File: src/rtl/clk_rst_sequencer_pkg.sv
// rtl/clk_rst_sequencer_pkg.sv - shared state encodings and default parameters for clk_rst_sequencer
//
// Purpose: sequencer state encoding plus the default timing parameters used
// by clk_rst_sequencer and anything that needs to decode its state.
// Ports: none (package).

package clk_rst_sequencer_pkg;

   typedef enum logic [2:0] {
      SEQ_PLL_RST   = 3'd0,
      SEQ_WAIT_LOCK = 3'd1,
      SEQ_STABILIZE = 3'd2,
      SEQ_RUN       = 3'd3,
      SEQ_FAULT     = 3'd4
   } seq_state_t;

   localparam int unsigned DEF_PLL_RST_CYCLES = 16;
   localparam int unsigned DEF_LOCK_TIMEOUT   = 65536;
   localparam int unsigned DEF_STABLE_CYCLES  = 256;
   localparam int unsigned DEF_MAX_RETRY      = 4;
   localparam int unsigned DEF_CNT_W          = 17;

endpackage

File: src/rtl/clk_rst_sequencer_sync_2ff.sv
// rtl/clk_rst_sequencer_sync_2ff.sv - parameterizable-width two-flop synchronizer
//
// Purpose: brings W asynchronous bits into the clk domain through two flops.
// Both flop stages clear to 0 on reset.
// Ports:
//   clk  in   destination-domain clock
//   rst  in   asynchronous active-high reset
//   d    in   W asynchronous input bits
//   q    out  W synchronized bits

module sync_2ff #(
   parameter int unsigned W = 1
) (
   input  logic         clk,
   input  logic         rst,
   input  logic [W-1:0] d,
   output logic [W-1:0] q
);

   logic [W-1:0] meta;

   always_ff @(posedge clk or posedge rst) begin
      if (rst) begin
         meta <= '0;
         q    <= '0;
      end else begin
         meta <= d;
         q    <= meta;
      end
   end

endmodule

File: src/rtl/clk_rst_sequencer.sv
// rtl/clk_rst_sequencer.sv - clock-manager supervisor and core reset sequencer
//
// Purpose: pulses the clock manager reset, waits for lock with timeout and
// retry limit, holds core reset until lock has been stable, and re-sequences
// on lock loss or a soft-reset request. Runs on the free-running clock.
// Optional macro CLK_RST_SEQ_STATS_EN adds a saturating lock-loss counter.
// Ports:
//   clk           in   free-running oscillator-domain clock
//   reset         in   asynchronous active-high reset
//   locked        in   clock-manager lock, asynchronous to clk
//   soft_rst_req  in   synchronous pulse: core reset without PLL reset
//   pll_reset     out  clock-manager reset, active-high, registered
//   sys_reset     out  core reset, active-high, registered
//   ready         out  high only in RUN, registered
//   fault         out  sticky lock failure, registered
//   loss_count    out  [7:0] lock-loss events (CLK_RST_SEQ_STATS_EN only)

module clk_rst_sequencer
   import clk_rst_sequencer_pkg::*;
#(
   parameter int unsigned PLL_RST_CYCLES = DEF_PLL_RST_CYCLES,
   parameter int unsigned LOCK_TIMEOUT   = DEF_LOCK_TIMEOUT,
   parameter int unsigned STABLE_CYCLES  = DEF_STABLE_CYCLES,
   parameter int unsigned MAX_RETRY      = DEF_MAX_RETRY,
   parameter int unsigned CNT_W          = DEF_CNT_W
) (
   input  logic       clk,
   input  logic       reset,
   input  logic       locked,
   input  logic       soft_rst_req,
   output logic       pll_reset,
   output logic       sys_reset,
   output logic       ready,
   output logic       fault
`ifdef CLK_RST_SEQ_STATS_EN
   ,
   output logic [7:0] loss_count
`endif
);

   localparam int unsigned RETRY_W = $clog2(MAX_RETRY + 1);

   localparam logic [CNT_W-1:0]   PLL_LAST    = CNT_W'(PLL_RST_CYCLES - 1);
   localparam logic [CNT_W-1:0]   TO_LAST     = CNT_W'(LOCK_TIMEOUT - 1);
   localparam logic [CNT_W-1:0]   STABLE_LAST = CNT_W'(STABLE_CYCLES - 1);
   localparam logic [RETRY_W-1:0] RETRY_MAX   = RETRY_W'(MAX_RETRY);

   seq_state_t         state, state_n;
   logic [CNT_W-1:0]   cnt, cnt_n;
   logic [RETRY_W-1:0] retry, retry_n;
   logic               locked_s;

   sync_2ff #(.W(1)) u_lock_sync (
      .clk (clk),
      .rst (reset),
      .d   (locked),
      .q   (locked_s)
   );

   always_comb begin
      state_n = state;
      cnt_n   = cnt + 1'b1;
      retry_n = retry;
      case (state)
         SEQ_PLL_RST: begin
            if (cnt == PLL_LAST) begin
               state_n = SEQ_WAIT_LOCK;
               cnt_n   = '0;
            end
         end
         SEQ_WAIT_LOCK: begin
            // Lock is checked first so a lock arriving on the timeout cycle is kept.
            if (locked_s) begin
               state_n = SEQ_STABILIZE;
               cnt_n   = '0;
            end else if (cnt == TO_LAST) begin
               retry_n = retry + 1'b1;
               cnt_n   = '0;
               state_n = (retry_n == RETRY_MAX) ? SEQ_FAULT : SEQ_PLL_RST;
            end
         end
         SEQ_STABILIZE: begin
            // Retry count is kept on lock loss here: lock was achieved, so
            // this is not a timeout. A soft request on the final count
            // restarts the interval rather than releasing reset.
            if (!locked_s) begin
               state_n = SEQ_PLL_RST;
               cnt_n   = '0;
            end else if (soft_rst_req) begin
               cnt_n = '0;
            end else if (cnt == STABLE_LAST) begin
               state_n = SEQ_RUN;
               cnt_n   = '0;
               retry_n = '0;
            end
         end
         SEQ_RUN: begin
            cnt_n = '0;
            if (!locked_s) begin
               state_n = SEQ_PLL_RST;
            end else if (soft_rst_req) begin
               state_n = SEQ_STABILIZE;
            end
         end
         SEQ_FAULT: begin
            cnt_n = cnt;
         end
         default: begin
            state_n = SEQ_PLL_RST;
            cnt_n   = '0;
            retry_n = '0;
         end
      endcase
   end

   // Outputs are decoded from the next state so they change on the same
   // edge as the state they describe.
   always_ff @(posedge clk or posedge reset) begin
      if (reset) begin
         state     <= SEQ_PLL_RST;
         cnt       <= '0;
         retry     <= '0;
         pll_reset <= 1'b1;
         sys_reset <= 1'b1;
         ready     <= 1'b0;
         fault     <= 1'b0;
      end else begin
         state     <= state_n;
         cnt       <= cnt_n;
         retry     <= retry_n;
         pll_reset <= (state_n == SEQ_PLL_RST);
         sys_reset <= (state_n != SEQ_RUN);
         ready     <= (state_n == SEQ_RUN);
         fault     <= (state_n == SEQ_FAULT);
      end
   end

`ifdef CLK_RST_SEQ_STATS_EN
   logic lock_lost;

   assign lock_lost = ((state == SEQ_RUN) || (state == SEQ_STABILIZE)) && !locked_s;

   always_ff @(posedge clk or posedge reset) begin
      if (reset) begin
         loss_count <= '0;
      end else if (lock_lost && (loss_count != 8'hFF)) begin
         loss_count <= loss_count + 8'd1;
      end
   end
`endif

endmodule

File: config.mk
export PLATFORM = ihp-sg13g2
export DESIGN_NAME = clk_rst_sequencer
export DESIGN_NICKNAME = d
export VERILOG_FILES = /design/src/rtl/clk_rst_sequencer_pkg.sv /design/src/rtl/clk_rst_sequencer_sync_2ff.sv /design/src/rtl/clk_rst_sequencer.sv
export SDC_FILE = /design/constraint.sdc
export NUM_CORES = 1
export LEC_CHECK = 0
export ABC_CLOCK_PERIOD_IN_PS = 1600
export BUFFER_PORTS_ARGS = -buffer_cell sg13g2_buf_2
export CAP_MARGIN = 20
export CORE_MARGIN = 22
export CORE_UTILIZATION = 60
export CTS_BUF_LIST = sg13g2_buf_16
export DETAILED_ROUTE_END_ITERATION = 10
export GPL_TIMING_DRIVEN = 0
export PLACE_DENSITY = 0.9
export SKIP_CTS_REPAIR_TIMING = 1
export SLEW_MARGIN = 20
export SYNTH_ARGS = -nofsm -noshare
export SYNTH_HDL_FRONTEND = slang
export SYNTH_SLANG_ARGS = --single-unit
File: constraint.sdc
create_clock -name clk -period 1.6 [get_ports clk]
set_input_delay 0.08 -clock clk [delete_from_list [all_inputs] [get_ports clk]]
set_output_delay 0.08 -clock clk [all_outputs]
set_load 0.05 [all_outputs]
== Word-level counts from Yosys, hierarchy flattened ==
Cells that the tools add are included.

* Word-level logic and storage cells: 55
* Flip-flop bits (word level): 29
* Output and inout port bits: 4
* Input bits: 4

* Reduce and logical (&&, ||, !) cells: 4
* Equal/unequal tests: 16
* Bitwise logic cells: 1
* Add/subtract/negate cells: 2
* Mux-type cells: 23

{| class="wikitable"
|+ Operators with widths
! kind !! number
|-
| $mux W17 || 6
|-
| $pmux W17 S4 || 1
|-
| $mux W3 || 14
|-
| $add A17 B1 Y17 const B || 1
|-
| $eq A17 B16 Y1 const B || 1
|-
| $eq A17 B4 Y1 const B || 1
|-
| $eq A17 B8 Y1 const B || 1
|-
| $pmux W3 S5 || 1
|-
| $eq A3 B2 Y1 const B || 3
|-
| $eq A3 B3 Y1 const B || 3
|-
| $pmux W3 S3 || 1
|-
| $ne A2 B2 Y1 const B || 4
|-
| $logic_not A3 Y1 || 2
|-
| $reduce_and A6 Y1 || 1
|-
| $add A3 B1 Y3 const B || 1
|-
| $eq A3 B1 Y1 const B || 1
|-
| $ne A3 B2 Y1 const B || 1
|-
| $reduce_or A3 Y1 || 1
|-
| $ne A2 B1 Y1 const B || 1
|-
| $not A1 Y1 || 1
|}

== Logic depth before layout (Yosys ltp) ==
Gate-level depths: netlist of run 1.

* Depth after elaboration: 7
* Gate-level depth with buffers: 6
* Depth with buffers taken out: 5

== Cells and area by module ==
Synthesis of run 1 repeated with hierarchy kept, for this count alone.

* Cell total of the unflattened synthesis: 172
* Area total of the unflattened synthesis: 2,712.5 um2

{| class="wikitable"
|+ Modules (own cells, without submodules)
! module !! times used !! seq. area each (um2) !! area an instance (um2) !! cells an instance
|-
| clk_rst_sequencer || 1 || 1,273.7 || 2,607.3 || 169
|-
| sync_2ff || 1 || 98.0 || 105.2 || 3
|}

== Worst setup path before layout of run 1 ==
Ideal clock, no wire load.

* Kind: reg2reg
* From: register cnt[5]
* To: register cnt[14]
* Setup time: 127 ps
* Buffers on the path: 0
* Period minus slack after synthesis: 1,199 ps
* Stages on the path, launching flop included: 6
* Setup slack: 401 ps
* Data required time: 1,473 ps
* Arrival time: 1,071 ps
* Path through: dfrbpq_1 nand4_1 nor4_2 nand3_1 xor2_1 o21ai_1

* Word-level cells in the longest chain between the ends: 5
* Elaborated cells between the ends (all ways): 11
* Those cells by class: add/sub (1); eq/ne (3); mux (7)

{| class="wikitable"
|+ RTL lines
! element !! line !! RTL
|-
| from (decl) || clk_rst_sequencer.sv:49 || <nowiki>logic [CNT_W-1:0] cnt, cnt_n;</nowiki>
|-
| from (signal assigned) || clk_rst_sequencer.sv:129 || <nowiki>cnt <= cnt_n;</nowiki>
|-
| $add A17 B1 Y17 / $eq A17 B8 Y1 (equally long branches) || clk_rst_sequencer.sv:62, clk_rst_sequencer.sv:91 ||
|-
| $mux W17 || clk_rst_sequencer.sv:91 || <nowiki>end else if (cnt == STABLE_LAST) begin</nowiki>
|-
| $mux W17 || clk_rst_sequencer.sv:89 || <nowiki>end else if (soft_rst_req) begin</nowiki>
|-
| $mux W17 || clk_rst_sequencer.sv:86 || <nowiki>if (!locked_s) begin</nowiki>
|-
| $pmux W17 S4 * || clk_rst_sequencer.sv:64 || <nowiki>case (state)</nowiki>
|}

Mark *: on every way between the ends. The rest lies on a longest branch, timed or not.
A chain may end at the register's enable or synchronous reset.

== Worst setup path after layout of run 1 ==
* From: register u_lock_sync.q
* To: register cnt[8]

* Word-level cells in the longest chain between the ends: 2
* Elaborated cells between the ends (all ways): 3
* Those cells by class: mux (3)

{| class="wikitable"
|+ RTL lines
! element !! line !! RTL
|-
| from (decl) || clk_rst_sequencer_sync_2ff.sv:17 || <nowiki>output logic [W-1:0] q</nowiki>
|-
| from (signal assigned) || clk_rst_sequencer_sync_2ff.sv:28 || <nowiki>q <= meta;</nowiki>
|-
| $mux W17, on equally long branches || clk_rst_sequencer.sv:86, clk_rst_sequencer.sv:73 ||
|-
| $pmux W17 S4 * || clk_rst_sequencer.sv:64 ||
|}

Marked as above.

==> out/results.txt, run 1 <==
status: finished clean
MaxCap Viol Count: 0
highest routed metal layer: Metal4
# H-tree levels: 2
Crit path arrival time: 1470 ps
router iterations before antenna repair: 4
Netlist cell types: 26
DR WL/cell: 24.9 um
Die H: 113 um
Layout area overhead: 13.7%
initial antenna violation count: 0
grt total ovfl: 0
Final Wtd Congestion: 0.460
Design Area, Final: 3220 um^2
period utilization: 91.9%
Power Internal: 1.38 mW
Worst Setup SP: u_lock_sync.q
# DRC: 0
share of cells above drive strength 1: 8.25%
PwrDens: 493 nW/um^2
Die Area: 12700 um^2
CTS root buf: buf_16
FF-to-FF setup slack: 130 ps
Sw Share: 12.8%
Clock Path Buffers: 2
number of global-route vias before repair: 1460
Fin. Hold Viols: 0
I/O pin count: 8
min Tclk post-route: 1470 ps
Syn Nets: 185
CTS tree: built
FF-to-FF Start: u_lock_sync.q
worst setup path endpoint: cnt[8]
setup TNS: 0 ps
crit path launch type: register
tap cells: 0
dpl hpwl: 3920 um
Crit Path Max Fanout: 8
worst skew pair latency: 140 ps
xor/xnor share of the synthesized area: 1.54%
ANT cells: 0
Critical Path RT: 1600 ps
GR Util All Layers: 6.13%
row cnt: 17
worst hold margin: 32.6 ps
Simple-Gate Fraction of Synth Area: 26.8%
total wire length: 5130 um
Vias: 1462
Metal3 wire length: 2080 um
largest net degree at the start of global routing: 9
Worst slew margin: 85.8%
Setup Skew: 1.29 ps
RSZ-0062 raised after global routing: false
complex-gate fraction of the synthesized area: 17.0%
placed inst area: 2980 um^2
prevailing post-synth register cell: dfrbpq_1
Crit Path Class: register to register
sequential-to-total area share from yosys stat: 48.5%
mux cell area share after synthesis: 1.28%
Clk network pwr share: 40.6%
clock sinks: 28
Final Max Slew Viols: 0
WL Metal2: 2530 um
final setup fails: 0
Worst R2R End: cnt[8]
worst-case reg-to-reg path depth: 9
post-synthesis register bit count: 28
number of vias per cell: 7.10
Peak Freq: 680 MHz
clk slew on worst S/H paths: 20 ps
Net count, final: 212
first-pass GRT wire length: 8690 um
Leakage: 92.8 nW
Worst VDD drop: 0.00333 V
most common cell after layout, fill and taps aside: dfrbpq_1
Starting Density: 64.5%
Critical Path End Type: register
Ys Warns: 1
largest family of logic cells by synthesized area: simple AND/OR/NAND/NOR gates
Post-Syn Instances: 181
Hold Crit Class: input pin to register
fillers: 191
Comb power frac: 1.3%
Cell Area, Synth: 2830 um^2
Num CTS Buffers: 5
Power Total: 1.58 mW
Avg Cell Area, Syn: 15.6 um^2
sequential share of power: 58.2%
Die Span X: 113 um
Sw Pwr: 203 uW
input/output buffers: 7
Slew @ Worst Pin: 355 ps
pins over their fanout limit: 0
DR iter-0 viols: 181
area of the core: 4380 um^2
Metal4 wire len: 520 um
most frequent cells in the layout: 28 x dfrbpq_1, 27 x o21ai_1, 20 x buf_1
Final ANT Viol Nets: 0
-- worst max-delay path, cell delays in order (launching register included) --
cell      delay [ps]
dfrbpq_1         180
buf_1             90
buf_1            140
a221oi_1         160
buf_1            140
buf_2            150
buf_1            110
buf_2            140
nand3_1          100
o21ai_1          120
-- cell type report --
cell class              count  area, um^2  area share (%)
repair buffers             20         161            5.02
multi-input cells         131        1320            41.0
inverters                  13        70.8            2.20
flip-flops and latches     28        1370            42.7
plain buffers               9        65.3            2.03
clock buffers               5         227            7.05
-- flip-flops by register name (all words and copies together) (netlist names) --
| signal | count |
|---|---|
| cnt | 17 |
| retry | 3 |
| state | 2 |
| fault | 1 |
| pll_reset | 1 |
| ready | 1 |
| sys_reset | 1 |
| u_lock_sync.meta | 1 |
| u_lock_sync.q | 1 |
-- power by group through the flow --
stage | clock (mW) | combinational (mW) | sequential [mW]
global placement | 0 | 0.0155 | 0.928
finish | 0.643 | 0.0198 | 0.921
detailed placement | 0 | 0.0202 | 0.928
CTS | 0.651 | 0.0202 | 0.921
global route | 0.678 | 0.0222 | 0.921
floorplan | 0 | 0.0107 | 0.927
-- metal layers --
layer / global-route usage [%] / vias to the layer above
Metal3: 8.33 / 88
Metal2: 16.9 / 646
Metal4: 0.461 / 0
Metal5: 0 / -
Metal1: - / 728
-- Yosys cell counts, drive strengths merged, types with 3 or more instances --
cell type,number,area share [%]
dfrbpq,28,49
and3,3,1.3
nand3,10,3.2
nor2,7,1.8
nor4,7,3.5
a221oi,5,2.6
nor3,7,2.5
and2,3,0.96
nand2b,8,2.6
nor2b,6,1.9
inv,13,2.5
a21o,3,1.3
a22oi,4,1.5
nand2,14,3.6
a21oi,9,2.9
buf,9,2.3
o21ai,27,8.7
nand4,8,3.1
-- cell families after synthesis --
family | after synthesis
multiplexers | 2
buffers and inverters | 22
AO/OA/AOI/OAI | 48
XOR/XNOR | 3
flip-flops | 28
AND/OR/NAND/NOR | 78
-- metrics by stage --
step,util [%],std cells,setup slack (ps)
after floorplan,-,181,401
after global placement,66.0,188,218
after detailed placement,68.1,201,32.3
after CTS,73.3,206,14.1
after global routing,73.4,206,13.6
final,73.4,206,130
-- how the worst min path moves through the flow --
| stage | end | slack [ps] | depth (start not counted) | startpoint |
|---|---|---|---|---|
| after floorplan | u_lock_sync.meta | 110 | 0 | locked |
| after global placement | u_lock_sync.meta | 170 | 1 | locked |
| after detailed placement | u_lock_sync.meta | 170 | 1 | locked |
| after CTS | u_lock_sync.meta | 30 | 1 | locked |
| after global routing | u_lock_sync.meta | 20 | 1 | locked |
| final | u_lock_sync.meta | 30 | 1 | locked |
Note: power is estimated with default switching activity, not from simulation.
==> inputs of run 2 (changes only) <==
--- a/config.mk
+++ b/config.mk
@@ -13,7 +13,7 @@
 export CTS_BUF_LIST = sg13g2_buf_16
 export DETAILED_ROUTE_END_ITERATION = 10
 export GPL_TIMING_DRIVEN = 0
-export PLACE_DENSITY = 0.9
+export PLACE_DENSITY = 0.86
 export SKIP_CTS_REPAIR_TIMING = 1
 export SLEW_MARGIN = 20
 export SYNTH_ARGS = -nofsm -noshare
==> out/results.txt, run 2 (synthesis results as in run 1) <==
input/output buffers: 7 (unchanged)
Buffers & Inverters on Critical Path: 4 (-2)
final setup fails: 0 (unchanged)
sequential share of power: 58.2% (about the same)
Final Max Slew Viols: 0 (unchanged)
dpl hpwl: 3870 um (-1.1%)
row cnt: 17 (unchanged)
pins over their fanout limit: 0 (unchanged)
crit path launch type: register
Sw Pwr: 200 uW (-1.4%)
Top cell by count, worst path: buf_1
# DRC: 0 (unchanged)
most flop-heavy register: cnt
Vias: 1480 (+1.2%)
tap cells: 0 (unchanged)
Critical Path End Type: register
Power Internal: 1.38 mW (about the same)
GRT Metal3 Usage: 8.68% (+0.35 points)
Slew @ Worst Pin: 409 ps (+54.0 ps)
most frequent cells in the layout: 28 x dfrbpq_1, 27 x o21ai_1, 19 x buf_1
Hold Crit Class: input pin to register
Fin. Hold Viols: 0 (unchanged)
Final ANT Viol Nets: 0 (unchanged)
worst skew pair latency: 130 ps (about the same)
Clock Path Buffers: 2 (unchanged)
worst stage delay on the critical path: 210 ps (+30 ps)
Die Span X: 113 um (unchanged)
Crit Path Max Fanout: 8 (unchanged)
FF-to-FF setup slack: 140 ps (about the same)
Worst slew margin: 83.7% (-2.2 points)
clk slew on worst S/H paths: 20 ps (about the same)
MaxCap Viol Count: 0 (unchanged)
Crit path arrival time: 1450 ps (-20 ps)
period utilization: 91.0% (-0.93 points)
CTS root buf: buf_16
number of vias per cell: 7.18 (+1.2%)
share of cells above drive strength 1: 8.74% (+0.49 points)
router iterations before antenna repair: 6 (+2)
GR Util All Layers: 5.75% (-0.38 points)
Layout area overhead: 13.8% (about the same)
Crit Path Class: register to register
DR iter-0 viols: 124 (-31%)
Clk network pwr share: 40.5% (about the same)
Hold Startpoint: locked
clock sinks: 28 (unchanged)
Final Wtd Congestion: 0.464 (+0.85%)
Die Area: 12700 um^2 (unchanged)
Metal4 Track Usage GR: 0.0769% (-0.38 points)
RSZ-0062 raised after global routing: false
slowest library cell on the worst path: nor2_1
Worst Setup SP: state[0]
Critical Path RT: 1600 ps (about the same)
PwrDens: 492 nW/um^2 (-0.23%)
# H-tree levels: 2 (unchanged)
GR peak layer: Metal2
biggest regs: cnt x17, retry x3, state x2
Setup Skew: 1.05 ps (-0.240 ps)
fillers: 201 (+5.2%)
Die H: 113 um (unchanged)
placed inst area: 2980 um^2 (unchanged)
number of global-route vias before repair: 1362 (-6.7%)
Net count, final: 212 (unchanged)
setup TNS: 0 ps (unchanged)
I/O pin count: 8 (unchanged)
status: finished clean
max reg flops: 17 (unchanged)
most common cell after layout, fill and taps aside: dfrbpq_1
min Tclk post-route: 1460 ps (-14.9 ps)
grt Metal2 use: 15.1% (-1.8 points)
Leakage: 92.5 nW (-0.35%)
FF-to-FF Start: state[0]
ANT cells: 0 (unchanged)
CTS tree: built
Design Area, Final: 3220 um^2 (about the same)
DR WL/cell: 24.9 um (about the same)
total wire length: 5130 um (about the same)
Starting Density: 64.5% (unchanged)
area of the core: 4380 um^2 (unchanged)
Num CTS Buffers: 5 (unchanged)
initial antenna violation count: 0 (unchanged)
Sw Share: 12.6% (-0.16 points)
Comb power frac: 1.3% (about the same)
Worst VDD drop: 0.00258 V (-22%)
delay-heaviest family, CP: buffers and inverters
Peak Freq: 687 MHz (+1.0%)
grt total ovfl: 0 (unchanged)
first-pass GRT wire length: 8290 um (-4.6%)
largest net degree at the start of global routing: 9 (unchanged)
worst path cell trace: nor2_1 > and2_1 > buf_1 > buf_1 > buf_1 > buf_1 > o21ai_1 > o21ai_1
[run 2: final timing paths]
check                                    to  cells past startpoint
setup reg to reg                     cnt[8]                      8
hold / removal             u_lock_sync.meta                      1
min in group asynchronous          state[1]                      3
hold reg to reg               u_lock_sync.q                      0
setup / recovery                     cnt[8]                      8
max in group asynchronous           cnt[11]                      5
[run 2: power groups by stage]
| stage | combinational, mW | clock [mW] | sequential, mW |
|---|---|---|---|
| final | 0.0208 | 0.640 | 0.921 |
| after global routing | 0.0231 | 0.667 | 0.921 |
| after CTS | 0.0206 | 0.643 | 0.921 |
| after detailed placement | 0.0202 | 0 | 0.927 |
| after global placement | 0.0160 | 0 | 0.928 |
| after floorplan | 0.0107 | 0 | 0.927 |
[run 2: area by class of cell]
| type | instances | area (um^2) | area share [%] |
|---|---|---|---|
| Timing Repair Buffer | 20 | 163 | 5.08 |
| Inverter | 13 | 70.8 | 2.20 |
| Multi-Input combinational cell | 131 | 1320 | 41.0 |
| Clock buffer | 5 | 227 | 7.05 |
| Buffer | 9 | 65.3 | 2.03 |
| Sequential cell | 28 | 1370 | 42.6 |
[run 2: through the flow]
stage	instances	util (%)	hold slack [ps]	power (mW)	worst slack, ps
6_report	206	73.4	39.7	1.58	145
5_1_grt	206	73.4	36.3	1.61	31.3
4_1_cts	206	73.3	32.2	1.58	4.89
3_5_place_dp	201	68.1	172	0.948	27.0
3_3_place_gp	188	66.0	174	0.944	230
2_1_floorplan	181	-	112	0.938	401
[run 2: layer usage]
layer / vias up / share of wire, % / routed length [um]
Metal1: 728 / - / -
Metal2: 676 / 49 / 2520
Metal3: 74 / 44 / 2260
Metal4: 2 / 6.6 / 341
Metal5: - / 0.039 / 2
==> inputs of run 3 (changes only) <==
--- a/config.mk
+++ b/config.mk
@@ -13,7 +13,7 @@
 export CTS_BUF_LIST = sg13g2_buf_16
 export DETAILED_ROUTE_END_ITERATION = 10
 export GPL_TIMING_DRIVEN = 0
-export PLACE_DENSITY = 0.86
+export PLACE_DENSITY = 0.81
 export SKIP_CTS_REPAIR_TIMING = 1
 export SLEW_MARGIN = 20
 export SYNTH_ARGS = -nofsm -noshare
==> out/results.txt, run 3 (synthesis results as in run 1) <==
area of the core: 4380 um^2 (unchanged)
status: finished clean
Num CTS Buffers: 5 (unchanged)
Slew @ Worst Pin: 360 ps (-49.4 ps)
Starting Density: 64.5% (unchanged)
DR iter-0 viols: 141 (+14%)
Crit Path Class: register to register
first-pass GRT wire length: 8640 um (+4.3%)
share of cells above drive strength 1: 8.70% (-0.042 points)
Setup Skew: 1.83 ps (+0.774 ps)
setup TNS: 0 ps (unchanged)
Worst R2R End: cnt[15]
Worst slew margin: 85.7% (+2.0 points)
Fin. Hold Viols: 0 (unchanged)
number of global-route vias before repair: 1380 (+1.3%)
pins over their fanout limit: 0 (unchanged)
number of vias per cell: 7.10 (-1.2%)
Metal4 wire len: 503 um (+48%)
WL Metal2: 2550 um (+1.1%)
Final ANT Viol Nets: 0 (unchanged)
worst setup path endpoint: cnt[15]
largest net degree at the start of global routing: 9 (unchanged)
Net count, final: 213 (+0.47%)
most flop-heavy register: cnt
RSZ-0062 raised after global routing: false
I/O pin count: 8 (unchanged)
Worst VDD drop: 0.00544 V (+110%)
tap cells: 0 (unchanged)
Crit Path Max Fanout: 8 (unchanged)
max reg flops: 17 (unchanged)
# H-tree levels: 2 (unchanged)
Hold Crit Class: input pin to register
Final Wtd Congestion: 0.469 (+1.1%)
crit path launch type: register
Hold Path Depth: 1 (unchanged)
clock sinks: 28 (unchanged)
biggest regs: cnt x17, retry x3, state x2
Die Span X: 113 um (unchanged)
Peak Freq: 682 MHz (-0.70%)
GR Util All Layers: 6.09% (+0.35 points)
most frequent cells in the layout: 28 x dfrbpq_1, 27 x o21ai_1, 20 x buf_1
DR WL/cell: 25.1 um (+0.72%)
CTS tree: built
most common cell after layout, fill and taps aside: dfrbpq_1
initial antenna violation count: 0 (unchanged)
Metal3 wire length: 2140 um (-5.5%)
Crit path arrival time: 1470 ps (+20 ps)
router iterations before antenna repair: 4 (-2)
Critical Path End Type: register
Leakage: 90.3 nW (-2.3%)
row cnt: 17 (unchanged)
MaxCap Viol Count: 0 (unchanged)
# DRC: 0 (unchanged)
worst skew pair latency: 140 ps (about the same)
FF-to-FF setup slack: 130 ps (about the same)
input/output buffers: 7 (unchanged)
clk slew on worst S/H paths: 20 ps (about the same)
period utilization: 91.6% (+0.64 points)
CTS root buf: buf_16
worst hold margin: 33.6 ps (-6.07 ps)
Die Area: 12700 um^2 (unchanged)
dpl hpwl: 3850 um (-0.63%)
final setup fails: 0 (unchanged)
Clock Path Buffers: 2 (unchanged)
Layout area overhead: 14.2%
FF-to-FF Start: u_lock_sync.q
worst-case reg-to-reg path depth: 9 (+1)
min Tclk post-route: 1470 ps (+10.3 ps)
Worst Setup SP: u_lock_sync.q
PwrDens: 491 nW/um^2 (-0.15%)
Die H: 113 um (unchanged)
ANT cells: 0 (unchanged)
grt total ovfl: 0 (unchanged)
Critical Path RT: 1600 ps (about the same)
Final Max Slew Viols: 0 (unchanged)
total wire length: 5190 um (+1.2%)
highest routed metal layer: Metal4
Vias: 1469 (-0.74%)
==> run 3: worst min-delay path by stage <==
stage	startpoint	to
floorplan	locked	u_lock_sync.meta
global placement	locked	u_lock_sync.meta
detailed placement	locked	u_lock_sync.meta
CTS	locked	u_lock_sync.meta
global route	locked	u_lock_sync.meta
finish	locked	u_lock_sync.meta
==> run 3: area by class of cell <==
class | instances | area (um^2)
fillers | 204 | 1150
plain buffers | 9 | 65.3
inverters | 13 | 70.8
multi-input cells | 131 | 1320
clock buffers | 5 | 227
flip-flops and latches | 28 | 1370
repair buffers | 21 | 176
==> run 3: metrics by stage <==
| step | util, % | area (um^2) | setup slack, ps | instances | power, mW |
|---|---|---|---|---|---|
| after floorplan | - | 2830 | 401 | 181 | 0.938 |
| after global placement | 66.0 | 2890 | 198 | 188 | 0.943 |
| after detailed placement | 68.1 | 2980 | 18.9 | 201 | 0.948 |
| after CTS | 73.3 | 3210 | 3.67 | 206 | 1.60 |
| after global routing | 73.7 | 3230 | 3.29 | 207 | 1.62 |
| final | 73.7 | 3230 | 135 | 207 | 1.59 |
==> run 3: power breakdown <==
group	switching, mW	internal [mW]
clock network	0.189	0.455
logic	0.0143	0.00574
registers	0.000647	0.920
total	0.204	1.38
==> run 3: worst max-delay path, stage by stage (launching register included) <==
cell      delay [ps]
dfrbpq_1         180
buf_1             80
buf_1            150
a221oi_1         160
buf_1            140
buf_2            150
buf_1            110
buf_2            130
nand3_1          110
o21ai_1          110
==> run 3: per-layer routing <==
| metal | vias up | track usage (%) |
|---|---|---|
| Metal1 | 728 | - |
| Metal4 | 0 | 0.615 |
| Metal5 | - | 0 |
| Metal2 | 651 | 16.8 |
| Metal3 | 90 | 8.22 |
